[config.mk]
export PLATFORM = ihp-sg13g2
export DESIGN_NAME = ram_access_ctrl_flat
export DESIGN_NICKNAME = d
export VERILOG_FILES = /design/src/rtl/ram_access_ctrl_pkg.sv /design/src/rtl/ram_access_ctrl_if.sv /design/src/rtl/ram_access_ctrl_load_extend.sv /design/src/rtl/ram_access_ctrl.sv /design/src/flat_wrapper.sv
export SDC_FILE = /design/constraint.sdc
export NUM_CORES = 1
export LEC_CHECK = 0
export BUFFER_PORTS_ARGS = -buffer_cell sg13g2_buf_2
export CORE_UTILIZATION = 48
export CTS_CLUSTER_DIAMETER = 200
export DETAILED_ROUTE_END_ITERATION = 8
export GPL_TIMING_DRIVEN = 0
export PLACE_DENSITY = 0.78
export SLEW_MARGIN = 15
export SYNTH_ARGS = -nofsm -noshare
export SYNTH_HDL_FRONTEND = slang
export SYNTH_SLANG_ARGS = --single-unit
[constraint.sdc]
create_clock -name clk -period 4.3 [get_ports clk]
set_input_delay 0.645 -clock clk [delete_from_list [all_inputs] [get_ports clk]]
set_output_delay 0.645 -clock clk [all_outputs]
set_load 0.005 [all_outputs]
[src/rtl/ram_access_ctrl_pkg.sv]
// ram_ctrl_pkg: shared size/state encodings and lane count for the RAM access controller
package ram_ctrl_pkg;
  localparam int LANES = 4;
  typedef enum logic [1:0] {SZ_BYTE = 2'b00, SZ_HALF = 2'b01, SZ_WORD = 2'b10, SZ_ILL = 2'b11} size_e;
  typedef enum logic [2:0] {IDLE, SETUP, STROBE, RELEASE, CAPTURE, RESP} state_e;
  function automatic logic [2:0] nbytes(size_e s);
    return s == SZ_BYTE ? 3'd1 : s == SZ_HALF ? 3'd2 : 3'd4;
  endfunction
endpackage

[src/rtl/ram_access_ctrl_if.sv]
// ram_access_ctrl_if: core request/response handshake plus the 4-lane level-sensitive RAM bus
interface ram_access_ctrl_if;
  import ram_ctrl_pkg::*;
  logic req_valid, req_ready, req_we, req_unsigned;
  logic [1:0] req_size;
  logic [31:0] req_addr, req_wdata;
  logic resp_valid, resp_err;
  logic [31:0] resp_rdata;
  logic ram_wr_en;
  logic [LANES-1:0][31:0] ram_index;
  logic [LANES-1:0][7:0] ram_entry, ram_entry_out;
  modport master (
    output req_valid, req_we, req_size, req_unsigned, req_addr, req_wdata, ram_entry_out,
    input  req_ready, resp_valid, resp_err, resp_rdata, ram_wr_en, ram_index, ram_entry
  );
  modport slave (
    input  req_valid, req_we, req_size, req_unsigned, req_addr, req_wdata, ram_entry_out,
    output req_ready, resp_valid, resp_err, resp_rdata, ram_wr_en, ram_index, ram_entry
  );
endinterface

[src/rtl/ram_access_ctrl_load_extend.sv]
// ram_load_extend: combinational 4-lane to 32-bit load extender (byte/half sign or zero, word as-is)
module ram_load_extend
  import ram_ctrl_pkg::*;
(
  input  size_e                 size_i,
  input  logic                  unsigned_i,
  input  logic [LANES-1:0][7:0] lane_i,
  output logic [31:0]           data_o
);
  always_comb
    data_o = size_i == SZ_BYTE ? {{24{~unsigned_i & lane_i[0][7]}}, lane_i[0]}
           : size_i == SZ_HALF ? {{16{~unsigned_i & lane_i[1][7]}}, lane_i[1], lane_i[0]}
           : lane_i;
endmodule

[src/rtl/ram_access_ctrl.sv]
// ram_access_ctrl: sequences loads/stores onto a clockless 4-lane byte RAM with stable index/entry around wr_en.
// Optional MISALIGN_TRAP_EN turns misaligned half/word accesses into errors.
module ram_access_ctrl
  import ram_ctrl_pkg::*;
#(
  parameter int MEM_SIZE    = 1024,
  parameter int ENTRY_WIDTH = 8
) (
  input logic clk,
  input logic reset,
  ram_access_ctrl_if.slave bus
);
  if (ENTRY_WIDTH != 8) begin : g_bad_width
    $error("ram_access_ctrl: ENTRY_WIDTH must be 8");
  end
  state_e state_q, state_d;
  size_e size_q, req_sz;
  logic we_q, uns_q, err_q, wr_en_q, accept, bad;
  logic [32:0] last;
  logic [LANES-1:0][31:0] index_q, index_d;
  logic [LANES-1:0][7:0] entry_q, entry_d;
  logic [31:0] rdata_q, rdata_d, ext;
  ram_load_extend u_ext (.size_i(size_q), .unsigned_i(uns_q), .lane_i(bus.ram_entry_out), .data_o(ext));
  always_comb begin
    req_sz = size_e'(bus.req_size);
    accept = state_q == IDLE && bus.req_valid;
    last = {1'b0, bus.req_addr} + 33'(nbytes(req_sz)) - 33'd1;
    bad = req_sz == SZ_ILL || last >= 33'(MEM_SIZE);
`ifdef MISALIGN_TRAP_EN
    bad = bad || (req_sz == SZ_HALF && bus.req_addr[0]) || (req_sz == SZ_WORD && bus.req_addr[1:0] != 2'b00);
`endif
    // half duplicates byte1 onto lanes 1-3 so redundant lanes write identical data
    for (int k = 0; k < LANES; k++) begin
      index_d[k] = req_sz == SZ_WORD ? bus.req_addr + 32'(k)
                 : req_sz == SZ_HALF && k > 0 ? bus.req_addr + 32'd1 : bus.req_addr;
      entry_d[k] = req_sz == SZ_WORD ? bus.req_wdata[8*k +: 8]
                 : req_sz == SZ_HALF && k > 0 ? bus.req_wdata[15:8] : bus.req_wdata[7:0];
    end
    state_d = state_q == IDLE ? (accept ? (bad ? RESP : SETUP) : IDLE)
            : state_q == SETUP ? (we_q ? STROBE : CAPTURE)
            : state_q == STROBE ? RELEASE
            : state_q == RELEASE || state_q == CAPTURE ? RESP
            : IDLE;
    rdata_d = state_q == CAPTURE ? ext : accept ? '0 : rdata_q;
  end
  always_ff @(posedge clk or posedge reset)
    if (reset) begin
      state_q <= IDLE;
      size_q  <= SZ_BYTE;
      we_q    <= 1'b0;
      uns_q   <= 1'b0;
      err_q   <= 1'b0;
      wr_en_q <= 1'b0;
      rdata_q <= '0;
      index_q <= '0;
      entry_q <= '0;
    end else begin
      state_q <= state_d;
      wr_en_q <= state_d == STROBE;
      rdata_q <= rdata_d;
      if (accept) begin
        we_q   <= bus.req_we;
        size_q <= req_sz;
        uns_q  <= bus.req_unsigned;
        err_q  <= bad;
      end
      if (accept && !bad) begin
        index_q <= index_d;
        entry_q <= entry_d;
      end
    end
  always_comb begin
    bus.req_ready  = state_q == IDLE;
    bus.resp_valid = state_q == RESP;
    bus.resp_err   = state_q == RESP && err_q;
    bus.resp_rdata = state_q == RESP ? rdata_q : '0;
    bus.ram_wr_en  = wr_en_q;
    bus.ram_index  = index_q;
    bus.ram_entry  = entry_q;
  end
endmodule

[src/flat_wrapper.sv]
// flat-port wrapper written by rule: the top's interface ports become plain ports
module ram_access_ctrl_flat import ram_ctrl_pkg::*;
#(
  parameter int MEM_SIZE    = 1024,
  parameter int ENTRY_WIDTH = 8
)
  (clk, reset, bus_req_valid, bus_req_we, bus_req_size, bus_req_unsigned, bus_req_addr, bus_req_wdata, bus_ram_entry_out, bus_req_ready, bus_resp_valid, bus_resp_err, bus_resp_rdata, bus_ram_wr_en, bus_ram_index, bus_ram_entry);
  ram_access_ctrl_if bus_i ();
  input logic clk;
  input logic reset;
  input wire logic [$bits(bus_i.req_valid)-1:0] bus_req_valid;
  input wire logic [$bits(bus_i.req_we)-1:0] bus_req_we;
  input wire logic [$bits(bus_i.req_size)-1:0] bus_req_size;
  input wire logic [$bits(bus_i.req_unsigned)-1:0] bus_req_unsigned;
  input wire logic [$bits(bus_i.req_addr)-1:0] bus_req_addr;
  input wire logic [$bits(bus_i.req_wdata)-1:0] bus_req_wdata;
  input wire logic [$bits(bus_i.ram_entry_out)-1:0] bus_ram_entry_out;
  output wire logic [$bits(bus_i.req_ready)-1:0] bus_req_ready;
  output wire logic [$bits(bus_i.resp_valid)-1:0] bus_resp_valid;
  output wire logic [$bits(bus_i.resp_err)-1:0] bus_resp_err;
  output wire logic [$bits(bus_i.resp_rdata)-1:0] bus_resp_rdata;
  output wire logic [$bits(bus_i.ram_wr_en)-1:0] bus_ram_wr_en;
  output wire logic [$bits(bus_i.ram_index)-1:0] bus_ram_index;
  output wire logic [$bits(bus_i.ram_entry)-1:0] bus_ram_entry;
  assign bus_i.req_valid = bus_req_valid;
  assign bus_i.req_we = bus_req_we;
  assign bus_i.req_size = bus_req_size;
  assign bus_i.req_unsigned = bus_req_unsigned;
  assign bus_i.req_addr = bus_req_addr;
  assign bus_i.req_wdata = bus_req_wdata;
  assign bus_i.ram_entry_out = bus_ram_entry_out;
  assign bus_req_ready = bus_i.req_ready;
  assign bus_resp_valid = bus_i.resp_valid;
  assign bus_resp_err = bus_i.resp_err;
  assign bus_resp_rdata = bus_i.resp_rdata;
  assign bus_ram_wr_en = bus_i.ram_wr_en;
  assign bus_ram_index = bus_i.ram_index;
  assign bus_ram_entry = bus_i.ram_entry;
  ram_access_ctrl #(.MEM_SIZE(MEM_SIZE), .ENTRY_WIDTH(ENTRY_WIDTH)) u_core (.clk(clk), .reset(reset), .bus(bus_i));
endmodule
==> results of run 1 <==
## power by group
| group | total, mW | internal, mW | switching [mW] |
|---|---|---|---|
| registers | 2.79 | 2.74 | 0.0492 |
| clock network | 1.70 | 1.11 | 0.587 |
| logic | 0.732 | 0.289 | 0.443 |
| total | 5.22 | 4.14 | 1.08 |
## registers in the layout, summed over array words and instances, names as in the netlist
name,flops
u_core.state_q,3
u_core.err_q,1
u_core.rdata_q,32
u_core.bus.ram_index,127
u_core.uns_q,1
u_core.bus.ram_entry,32
u_core.size_q,2
u_core.we_q,1
u_core.bus.ram_wr_en,1
## cell type report
class                   instances  area share (%)
clock inverters                 8          0.1983
repair buffers                368           14.45
plain buffers                  80           3.702
multi-input cells             583           29.09
clock buffers                  49           6.850
flip-flops and latches        200           44.62
inverters                      44           1.091
## worst paths after layout
kind                                                       startpoint                                    end  slack [ns]  cells past startpoint
min in group asynchronous                                       reset            u_core.state_q[0]$_DFF_PP0_        0.67                      3
max in group asynchronous                                       reset   u_core.bus.ram_index[50]$_DFFE_PP0P_        2.62                      7
worst max-delay path                                  bus_req_size[1]    u_core.bus.ram_entry[6]$_DFFE_PP0P_        1.14                     17
worst min register to register  u_core.bus.ram_index[109]$_DFFE_PP0P_  u_core.bus.ram_index[109]$_DFFE_PP0P_        0.27                      1
worst max register to register            u_core.state_q[0]$_DFF_PP0_    u_core.bus.ram_entry[6]$_DFFE_PP0P_        2.29                     11
worst min-delay path            u_core.bus.ram_index[109]$_DFFE_PP0P_  u_core.bus.ram_index[109]$_DFFE_PP0P_        0.27                      1
## per-stage QoR
stage,instances,setup slack [ns],setup TNS (ns)
6_report,1332,1.141,0
5_1_grt,1332,0.8643,0
4_1_cts,1332,1.099,0
3_5_place_dp,1275,0.7184,0
3_3_place_gp,1184,-1.210,-227.09
2_1_floorplan,907,0.05658,0
## routing by layer
layer   GRT usage (%)  wire, um
Metal5              0         1
Metal4        0.06938      1551
Metal3          16.78     18490
Metal2          27.90     22330
## worst max-delay path, stage by stage
cell and delay (ns):
buf_2 0.07, buf_2 0.10, buf_1 0.18, or2_1 0.15, nand3_1 0.16, a221oi_1 0.28
o21ai_1 0.19, xnor2_1 0.14, or4_1 0.22, nor4_2 0.14, nand4_1 0.18, buf_4 0.15
buf_8 0.09, buf_1 0.22, buf_8 0.14, buf_1 0.17, mux2_1 0.17
## cells in the final DEF, fill, tap and decap left out, types with 5 or more instances in the layout
| master | n |
|---|---|
| nor2_1 | 31 |
| and3_1 | 7 |
| buf_4 | 20 |
| nor3_1 | 11 |
| inv_1 | 52 |
| xnor2_1 | 22 |
| nand3_1 | 51 |
| buf_1 | 135 |
| nor4_1 | 8 |
| nand2b_1 | 12 |
| nand2_1 | 25 |
| nand4_1 | 17 |
| and4_1 | 5 |
| mux2_1 | 87 |
| nor2b_1 | 8 |
| o21ai_1 | 73 |
| a21oi_1 | 30 |
| xor2_1 | 11 |
| dfrbpq_1 | 200 |
| a221oi_1 | 5 |
| buf_8 | 37 |
| a22oi_1 | 19 |
| buf_2 | 289 |
| buf_16 | 16 |
| and2_1 | 141 |
## kinds of logic after synthesis
| group | count (synthesis) |
|---|---|
| AO/OA/AOI/OAI | 130 |
| AND/OR/NAND/NOR | 333 |
| buffers and inverters | 124 |
| flip-flops | 200 |
| XOR/XNOR | 33 |
| multiplexers | 87 |
==> flow_summary.toml, run 1 <==
[yosys]
ys_ff_latch = 200
netlist_instances = 907
yosysWarnings = 1
synth_common_cells = "200 x dfrbpq_1, 141 x and2_1, 87 x mux2_1, 73 x o21ai_1, 51 x nand3_1"
synth_xor_area_share_pct = 2.779
synth_simple_gate_area_share_pct = 17.85
synth.largest_area_cell = "dfrbpq_1"
synth_comb_area_leader = "simple AND/OR/NAND/NOR gates"
synth_compound_area_share_pct = 7.259
ys_seq_area_share_pct = 56.84
synth_most_common_cell = "dfrbpq_1"
synthMuxAreaShare_pct = 9.158
synthDistinctLibCells = 33
synth_area_leaders = "dfrbpq_1 57%, mux2_1 9.2%, and2_1 7.4%, o21ai_1 3.8%, nand3_1 2.7%"
syn_area_um2 = 17240
synth.avg_cell_area_um2 = 19.00
synth_flop_cell = "dfrbpq_1"
syn_nets = 1010
yosysTopAreaCellShare_pct = 56.84

[timing]
hold_viol_final = 0
worst_pin_slew_ns = 0.5361
fmax_mhz = 316.5
setup_viol = 0
relSlewSlack_pct = 78.62
layout_min_cycle_time_ns = 3.159
finalCritPeriodShare_pct = 73.47
rsz0062_at_grt = "no"
finClkSkew_ns = 0.01291
whs_ns = 0.2687
drv_fanout = 1
slew_viol_final = 0

[worst_setup_path]
crit_fanout = 8
cp-end-kind = "flip-flop"
cp.arrival_ns = 3.41
setup.worst_path.start_class = "primary input"
critPathRequiredTime_ns = 4.55
setup.worst_path.class = "in -> reg"

[detailed_routing]
vias = 8164
drtIter0Drc = 496
via_per_inst = 6.129
wl_per_cell_um = 31.81
drt-total-wl_mm = 42.37
ant_nets = 0
drt_pass1_iterations = 4
drc_errors = 0

[cells_and_area]
area.growth.synth_to_final_pct = 27.39
drive_gt1_share_pct = 27.55
multi_input_area_um2 = 6387
seqCellArea_um2 = 9798
final_net_count = 1429
diodes = 0
post-route-util_pct = 62.69
nFillCells = 1718
stdcell_area_um2 = 21960

[clocking]
htree_levels = 5
path_clk_slew_ns = 0.03
root_buffer = "buf_8"
cts.hold.buffers_added = 0
insertion_delay_ns = 0.38
cts_tree = "built"
cts_sinks = 200
cts-buffers-inserted = 49
cts-resized-gates = 0
cts_setup_buffers = 0
clock_path_buffers = 3

[global_route]
gr-total-overflow = 0
grt.total_usage_pct = 10.88
antenna_found_initial = 0
grt_first_pass_wirelength_mm = 63.24
grt_max_degree = 17
grt_pass1_vias = 8293

[power_and_ir_drop]
irDropWorstVdd_mv = 3.584
power.density_nw_per_um2 = 237.7
total_power_mw = 5.219
leakage_nw = 983.1

[floorplan]
die_area_um2 = 50400
die_h_um = 224.5
taps = 0
fp.coreArea_um2 = 35030
initial_core_util_pct = 49.21
io_pins = 299
die_x_um = 224.5
rows = 49

[outcome]
outcome = "finished with violations"
violations = "max-fanout violations"

[placed_design]
gp_congestion = 0.5711
dp_hpwl_mm = 33.59
dpl_cell_area_um2 = 20410
io_buffer_count = 277

[job]
max-cap-violations = 0

[hold_path]
min_path_type = "reg -> reg"
(Power assumes the default switching activity.)
==> inputs of run 2 (changes only) <==
CORE_UTILIZATION = 50   (was 48)
PLACE_DENSITY = 0.77   (was 0.78)
clock period = 3 ns   (was 4.3 ns; I/O delays follow)
==> run 2 against run 1 <==
  * Critical path type unchanged
  * Sequential cell count did not move
  * Global-route usage rose by 0.34 points
  * Sequential power rose by 43%
  * Register-to-register slack got worse by 1.0 ns
  * The flow still finishes with violations (max-fanout violations)
  * Critical endpoint is now u_core.bus.ram_entry[1]$_DFFE_PP0P_
  * Largest power group unchanged
  * Total power rose by 43%
  * Largest cell class unchanged
==> flow_summary.toml, run 2 (synthesized netlist as in run 1, its figures left out) <==
[cells_and_area]
area.growth.synth_to_final_pct = 27.37
nFillCells = 1641
final_net_count = 1427
final_common_cell = "buf_2"
drive_gt1_share_pct = 28.05
diodes = 0
largest_register_ffs = 127
layout_common_cells = "294 x buf_2, 200 x dfrbpq_1, 141 x and2_1"

[detailed_routing]
wl_per_cell_um = 31.66
wl_metal2_mm = 22.10
via_per_inst = 6.050
metal3_length_mm = 18.61
wl_metal4_mm = 1.402
vias = 8047
drt-total-wl_mm = 42.11
drt_pass1_iterations = 4
ant_nets = 0
drc_errors = 0
drtIter0Drc = 505

[timing]
rsz0062_at_grt = "no"
slew_viol_final = 0
finalWorstSetupSlack_ns = 0.2343
relSlewSlack_pct = 82.25
layout_min_cycle_time_ns = 2.766
drv_fanout = 1
finalCritPeriodShare_pct = 92.19
finClkSkew_ns = 0.004690
worst_pin_slew_ns = 0.4450
hold_viol_final = 0
fmax_mhz = 361.6
setup_viol = 0

[floorplan]
rows = 48
taps = 0
die_area_um2 = 48700
initial_core_util_pct = 51.27
fp.coreArea_um2 = 33620
die_x_um = 220.7
io_pins = 299
die_h_um = 220.7

[clocking]
htree_levels = 5
cts_tree = "built"
clock_path_buffers = 3
cts.hold.buffers_added = 0
cts-buffers-inserted = 49
insertion_delay_ns = 0.37
path_clk_slew_ns = 0.03
cts_sinks = 200
root_buffer = "buf_8"

[global_route]
antenna_found_initial = 0
grt.total_usage_pct = 11.22
grt_max_degree = 17
grt_first_pass_wirelength_mm = 61.99
gr-total-overflow = 0
grt_pass1_vias = 8291

[placed_design]
io_buffer_count = 277
pre_cts_slack_ns = -0.3958
dp_hpwl_mm = 33.93
gp_congestion = 0.5455

[outcome]
outcome = "finished with violations"
violations = "max-fanout violations"

[power_and_ir_drop]
leakage_nw = 887.5
total_power_mw = 7.438
irDropWorstVdd_mv = 5.078
power.density_nw_per_um2 = 338.8

[worst_setup_path]
crit_fanout = 8
setup.worst_path.class = "in -> reg"
cp.arrival_ns = 3.02
cp-end-kind = "flip-flop"
critPathRequiredTime_ns = 3.25
setup.worst_path.start_class = "primary input"

[job]
max-cap-violations = 0

[hold_path]
min_path_type = "in -> reg"
## run 2: cell types whose count changed in the layout (fill, tap and decap cells not counted), sizes merged
cell	previous run	this run
buf	497	495
## run 2: worst paths after layout
kind,start,slack (ns),cells after the start,end
max,bus_req_addr[6],0.23,17,u_core.bus.ram_entry[1]$_DFFE_PP0P_
min,bus_ram_entry_out[5],0.26,3,u_core.rdata_q[5]$_DFFE_PP0P_
max reg2reg,u_core.state_q[0]$_DFF_PP0_,1.28,11,u_core.bus.ram_entry[1]$_DFFE_PP0P_
min reg2reg,u_core.bus.ram_index[112]$_DFFE_PP0P_,0.27,1,u_core.bus.ram_index[112]$_DFFE_PP0P_
max in group asynchronous,reset,1.40,7,u_core.rdata_q[26]$_DFFE_PP0P_
min in group asynchronous,reset,0.49,3,u_core.bus.ram_index[9]$_DFFE_PP0P_
## run 2: report_power, final
part | internal (mW) | switching [mW]
Clock | 1.59 | 0.815
Combinational | 0.414 | 0.625
Sequential | 3.93 | 0.0657
Total | 5.93 | 1.50
## run 2: what timing repair did
action,4_1_cts,5_1_grt
setup buffers,0,0
setup endpoints to repair,3,9
resized for setup,1,4
## run 2: per-layer routing
layer   vias to the layer above  share of wire [%]  global-route usage [%]
Metal5                        -                  0                       0
Metal4                        0                3.3                 0.09924
Metal3                      203                 44                   17.51
Metal2                     3773                 52                   28.38
Metal1                     4071                  -                       -
## run 2: final cells by class
| type | instances | area, um^2 | share of cell area [%] |
|---|---|---|---|
| clock inverters | 8 | 43.55 | 0.1983 |
| plain buffers | 80 | 812.9 | 3.702 |
| flip-flops and latches | 200 | 9798 | 44.63 |
| multi-input cells | 583 | 6387 | 29.09 |
| clock buffers | 49 | 1504 | 6.851 |
| inverters | 44 | 241.3 | 1.099 |
| repair buffers | 366 | 3168 | 14.43 |
## run 2: critical path, cell delays in order
cell	delay, ns
buf_4	0.08
buf_1	0.18
and3_2	0.21
nand3_1	0.18
a221oi_1	0.18
buf_2	0.14
nand3b_1	0.11
a221oi_1	0.23
a21oi_1	0.13
nor4_2	0.19
nand4_1	0.13
buf_4	0.14
buf_8	0.10
buf_2	0.16
buf_8	0.12
buf_2	0.14
mux2_1	0.16
## run 2: through the flow
step	setup TNS, ns	instances	area (um^2)	hold WS [ns]	util, %
finish	0	1330	21950	0.2568	65.31
CTS	0	1330	21950	0.2455	65.29
global placement	-7.640	1184	19750	0.2629	58.75
global route	0	1330	21950	0.2368	65.31
detailed placement	-18.67	1273	20400	0.2633	60.68
floorplan	0	907	17240	0.2625	-
==> inputs of run 3 (changes only) <==
CTS_BUF_LIST = sg13g2_buf_16   (was not set)
==> run 3 against run 2 <==
  * The run still ends with max-fanout violations unresolved
  * Highest routed layer unchanged
  * Sequential share of layout area decreased by 1.4 points
  * Routed wire length increased by 1.2%
  * Die area unchanged
  * Non-clock buffer count increased by 1
  * Combinational power about the same
  * Global-route usage increased by 0.11 points
  * Critical path depth unchanged
  * Cell count about the same
  * Setup slack got worse by 0.026 ns
  * Clock-buffer cell count unchanged
  * Total power increased by 13%
  * Critical endpoint unchanged
==> flow_summary.toml, run 3 (synthesized netlist as in run 1, its figures left out) <==
[floorplan]
die_area_um2 = 48700
rows = 48
taps = 0
io_pins = 299
die_h_um = 220.7
initial_core_util_pct = 51.27
die_x_um = 220.7
fp.coreArea_um2 = 33620

[worst_setup_path]
crit_fanout = 8
reg2reg_to = "u_core.bus.ram_entry[1]$_DFFE_PP0P_"
crit_path_max_incr_delay_ns = 0.28
cp.arrival_ns = 2.96
worst_r2r_path_depth = 11
reg2reg_from = "u_core.state_q[0]$_DFF_PP0_"
setup.worst_path.class = "in -> reg"
critPathBufInv = 8
path_common_cell = "buf_2"
critPathRequiredTime_ns = 3.16
critical-path-slowest-cell = "a221oi_1"
cp_top_family = "buffers and inverters"
cp-end-kind = "flip-flop"
ff2ff_setup_slack_ns = 1.26
crit_chain = "buf_2, buf_2, buf_4, or2_1, nand3_1, a221oi_1, o21ai_1, xnor2_1, or4_1, nor4_2, nand4_1, buf_4, buf_8, buf_2, buf_8, buf_2, mux2_1"
setup.worst_path.start_class = "primary input"

[cells_and_area]
largest_register_ffs = 127
final_common_cell = "buf_2"
diodes = 0
drive_gt1_share_pct = 28.10
layout_common_cells = "294 x buf_2, 200 x dfrbpq_1, 141 x and2_1"
finalNonFillerCells = 1331
final_net_count = 1428
area.growth.synth_to_final_pct = 31.62

[power_and_ir_drop]
switching_share_pct = 19.75
p_comb_share_pct = 12.5
pwr-share-seq_pct = 47.7
irDropWorstVdd_mv = 5.299
clockPowerShare_pct = 39.7
leakage_nw = 872.3
p_int_mw = 6.722
power.density_nw_per_um2 = 369.3
switchingPower_mw = 1.655

[clocking]
cts_tree = "built"
path_clk_slew_ns = 0.02
cts_sinks = 200
root_buffer = "buf_16"
cts-buffers-inserted = 49
htree_levels = 5
cts.hold.buffers_added = 0
insertion_delay_ns = 0.29
clock_path_buffers = 3

[timing]
layout_min_cycle_time_ns = 2.792
slew_viol_final = 0
setup_viol = 0
rsz0062_at_grt = "no"
whs_ns = 0.2672
relSlewSlack_pct = 80.58
hold_viol_final = 0
drv_fanout = 1
finalCritPeriodShare_pct = 93.06
fmax_mhz = 358.2
worst_pin_slew_ns = 0.4869
finClkSkew_ns = 0.01721

[global_route]
grt_first_pass_wirelength_mm = 62.76
grtUsagemetal2_pct = 28.43
grt.metal4_usage_pct = 0.2887
gr-total-overflow = 0
grt_pass1_vias = 8369
antenna_found_initial = 0
top_usage_layer = "Metal2"
gr-usage-metal3_pct = 17.72
grt.total_usage_pct = 11.33
grt_max_degree = 17

[hold_path]
min_path_type = "reg -> reg"
hold_start = "u_core.bus.ram_index[112]$_DFFE_PP0P_"
min_delay_path_depth = 1
whs_endpoint = "u_core.bus.ram_index[112]$_DFFE_PP0P_"

[detailed_routing]
drc_errors = 0
ant_nets = 0
via_per_inst = 6.071
drtIter0Drc = 522
drt_pass1_iterations = 4
vias = 8080
drt-total-wl_mm = 42.62
wl_per_cell_um = 32.02

[outcome]
outcome = "finished with violations"
violations = "max-fanout violations"

[job]
max-cap-violations = 0

[placed_design]
dp.cells = 1273
gp_congestion = 0.5455
io_buffer_count = 277
dp_hpwl_mm = 33.93
## run 3: power by group through the flow
stage / combinational (mW) / sequential [mW] / clock [mW]
floorplan: 0.620 / 4.02 / 0
global placement: 0.923 / 4.04 / 0
detailed placement: 1.03 / 4.03 / 0
CTS: 1.05 / 4.00 / 3.34
global route: 1.16 / 4.01 / 3.44
finish: 1.05 / 4.00 / 3.33
## run 3: how the worst max path moves through the flow
stage          depth (start not counted)  slack, ns       startpoint                             endpoint
6_report                              17       0.21  bus_req_size[1]  u_core.bus.ram_entry[1]$_DFFE_PP0P_
5_1_grt                               18       0.03  bus_req_size[1]  u_core.bus.ram_entry[1]$_DFFE_PP0P_
4_1_cts                               17       0.02  bus_req_size[1]  u_core.bus.ram_entry[1]$_DFFE_PP0P_
3_5_place_dp                          17      -0.40  bus_req_size[1]  u_core.bus.ram_entry[4]$_DFFE_PP0P_
3_3_place_gp                           2      -0.13            reset  u_core.bus.ram_index[9]$_DFFE_PP0P_
2_1_floorplan                          1       0.62            reset  u_core.bus.ram_entry[0]$_DFFE_PP0P_
## run 3: final cells by class
type / instances / area, um^2
fillers: 1547 / 10930
flip-flops and latches: 200 / 9798
multi-input cells: 583 / 6387
repair buffers: 367 / 3182
clock buffers: 49 / 2223
plain buffers: 80 / 812.9
inverters: 44 / 241.3
clock inverters: 8 / 43.55
## run 3: metal layers
metal / part of all wire (%) / wire (um)
Metal5: 0 / 0
Metal4: 2.9 / 1229
Metal3: 44 / 18730
Metal2: 53 / 22660
## run 3: timing repair
action | in CTS | in global routing
resized for setup | 1 | 6
setup endpoints to repair | 8 | 42
pin swaps | 0 | 2
setup buffers | 0 | 1
## run 3: stage by stage
step	cell area [um^2]	utilization (%)	setup slack, ns	power (mW)	TNS [ns]
6_report	22690	67.49	0.2081	8.378	0
5_1_grt	22690	67.49	0.02724	8.619	0
4_1_cts	22670	67.42	0.01773	8.382	0
3_5_place_dp	20400	60.68	-0.3958	5.058	-18.67
3_3_place_gp	19750	58.75	-0.1343	4.961	-7.640
2_1_floorplan	17240	-	0.6207	4.636	0
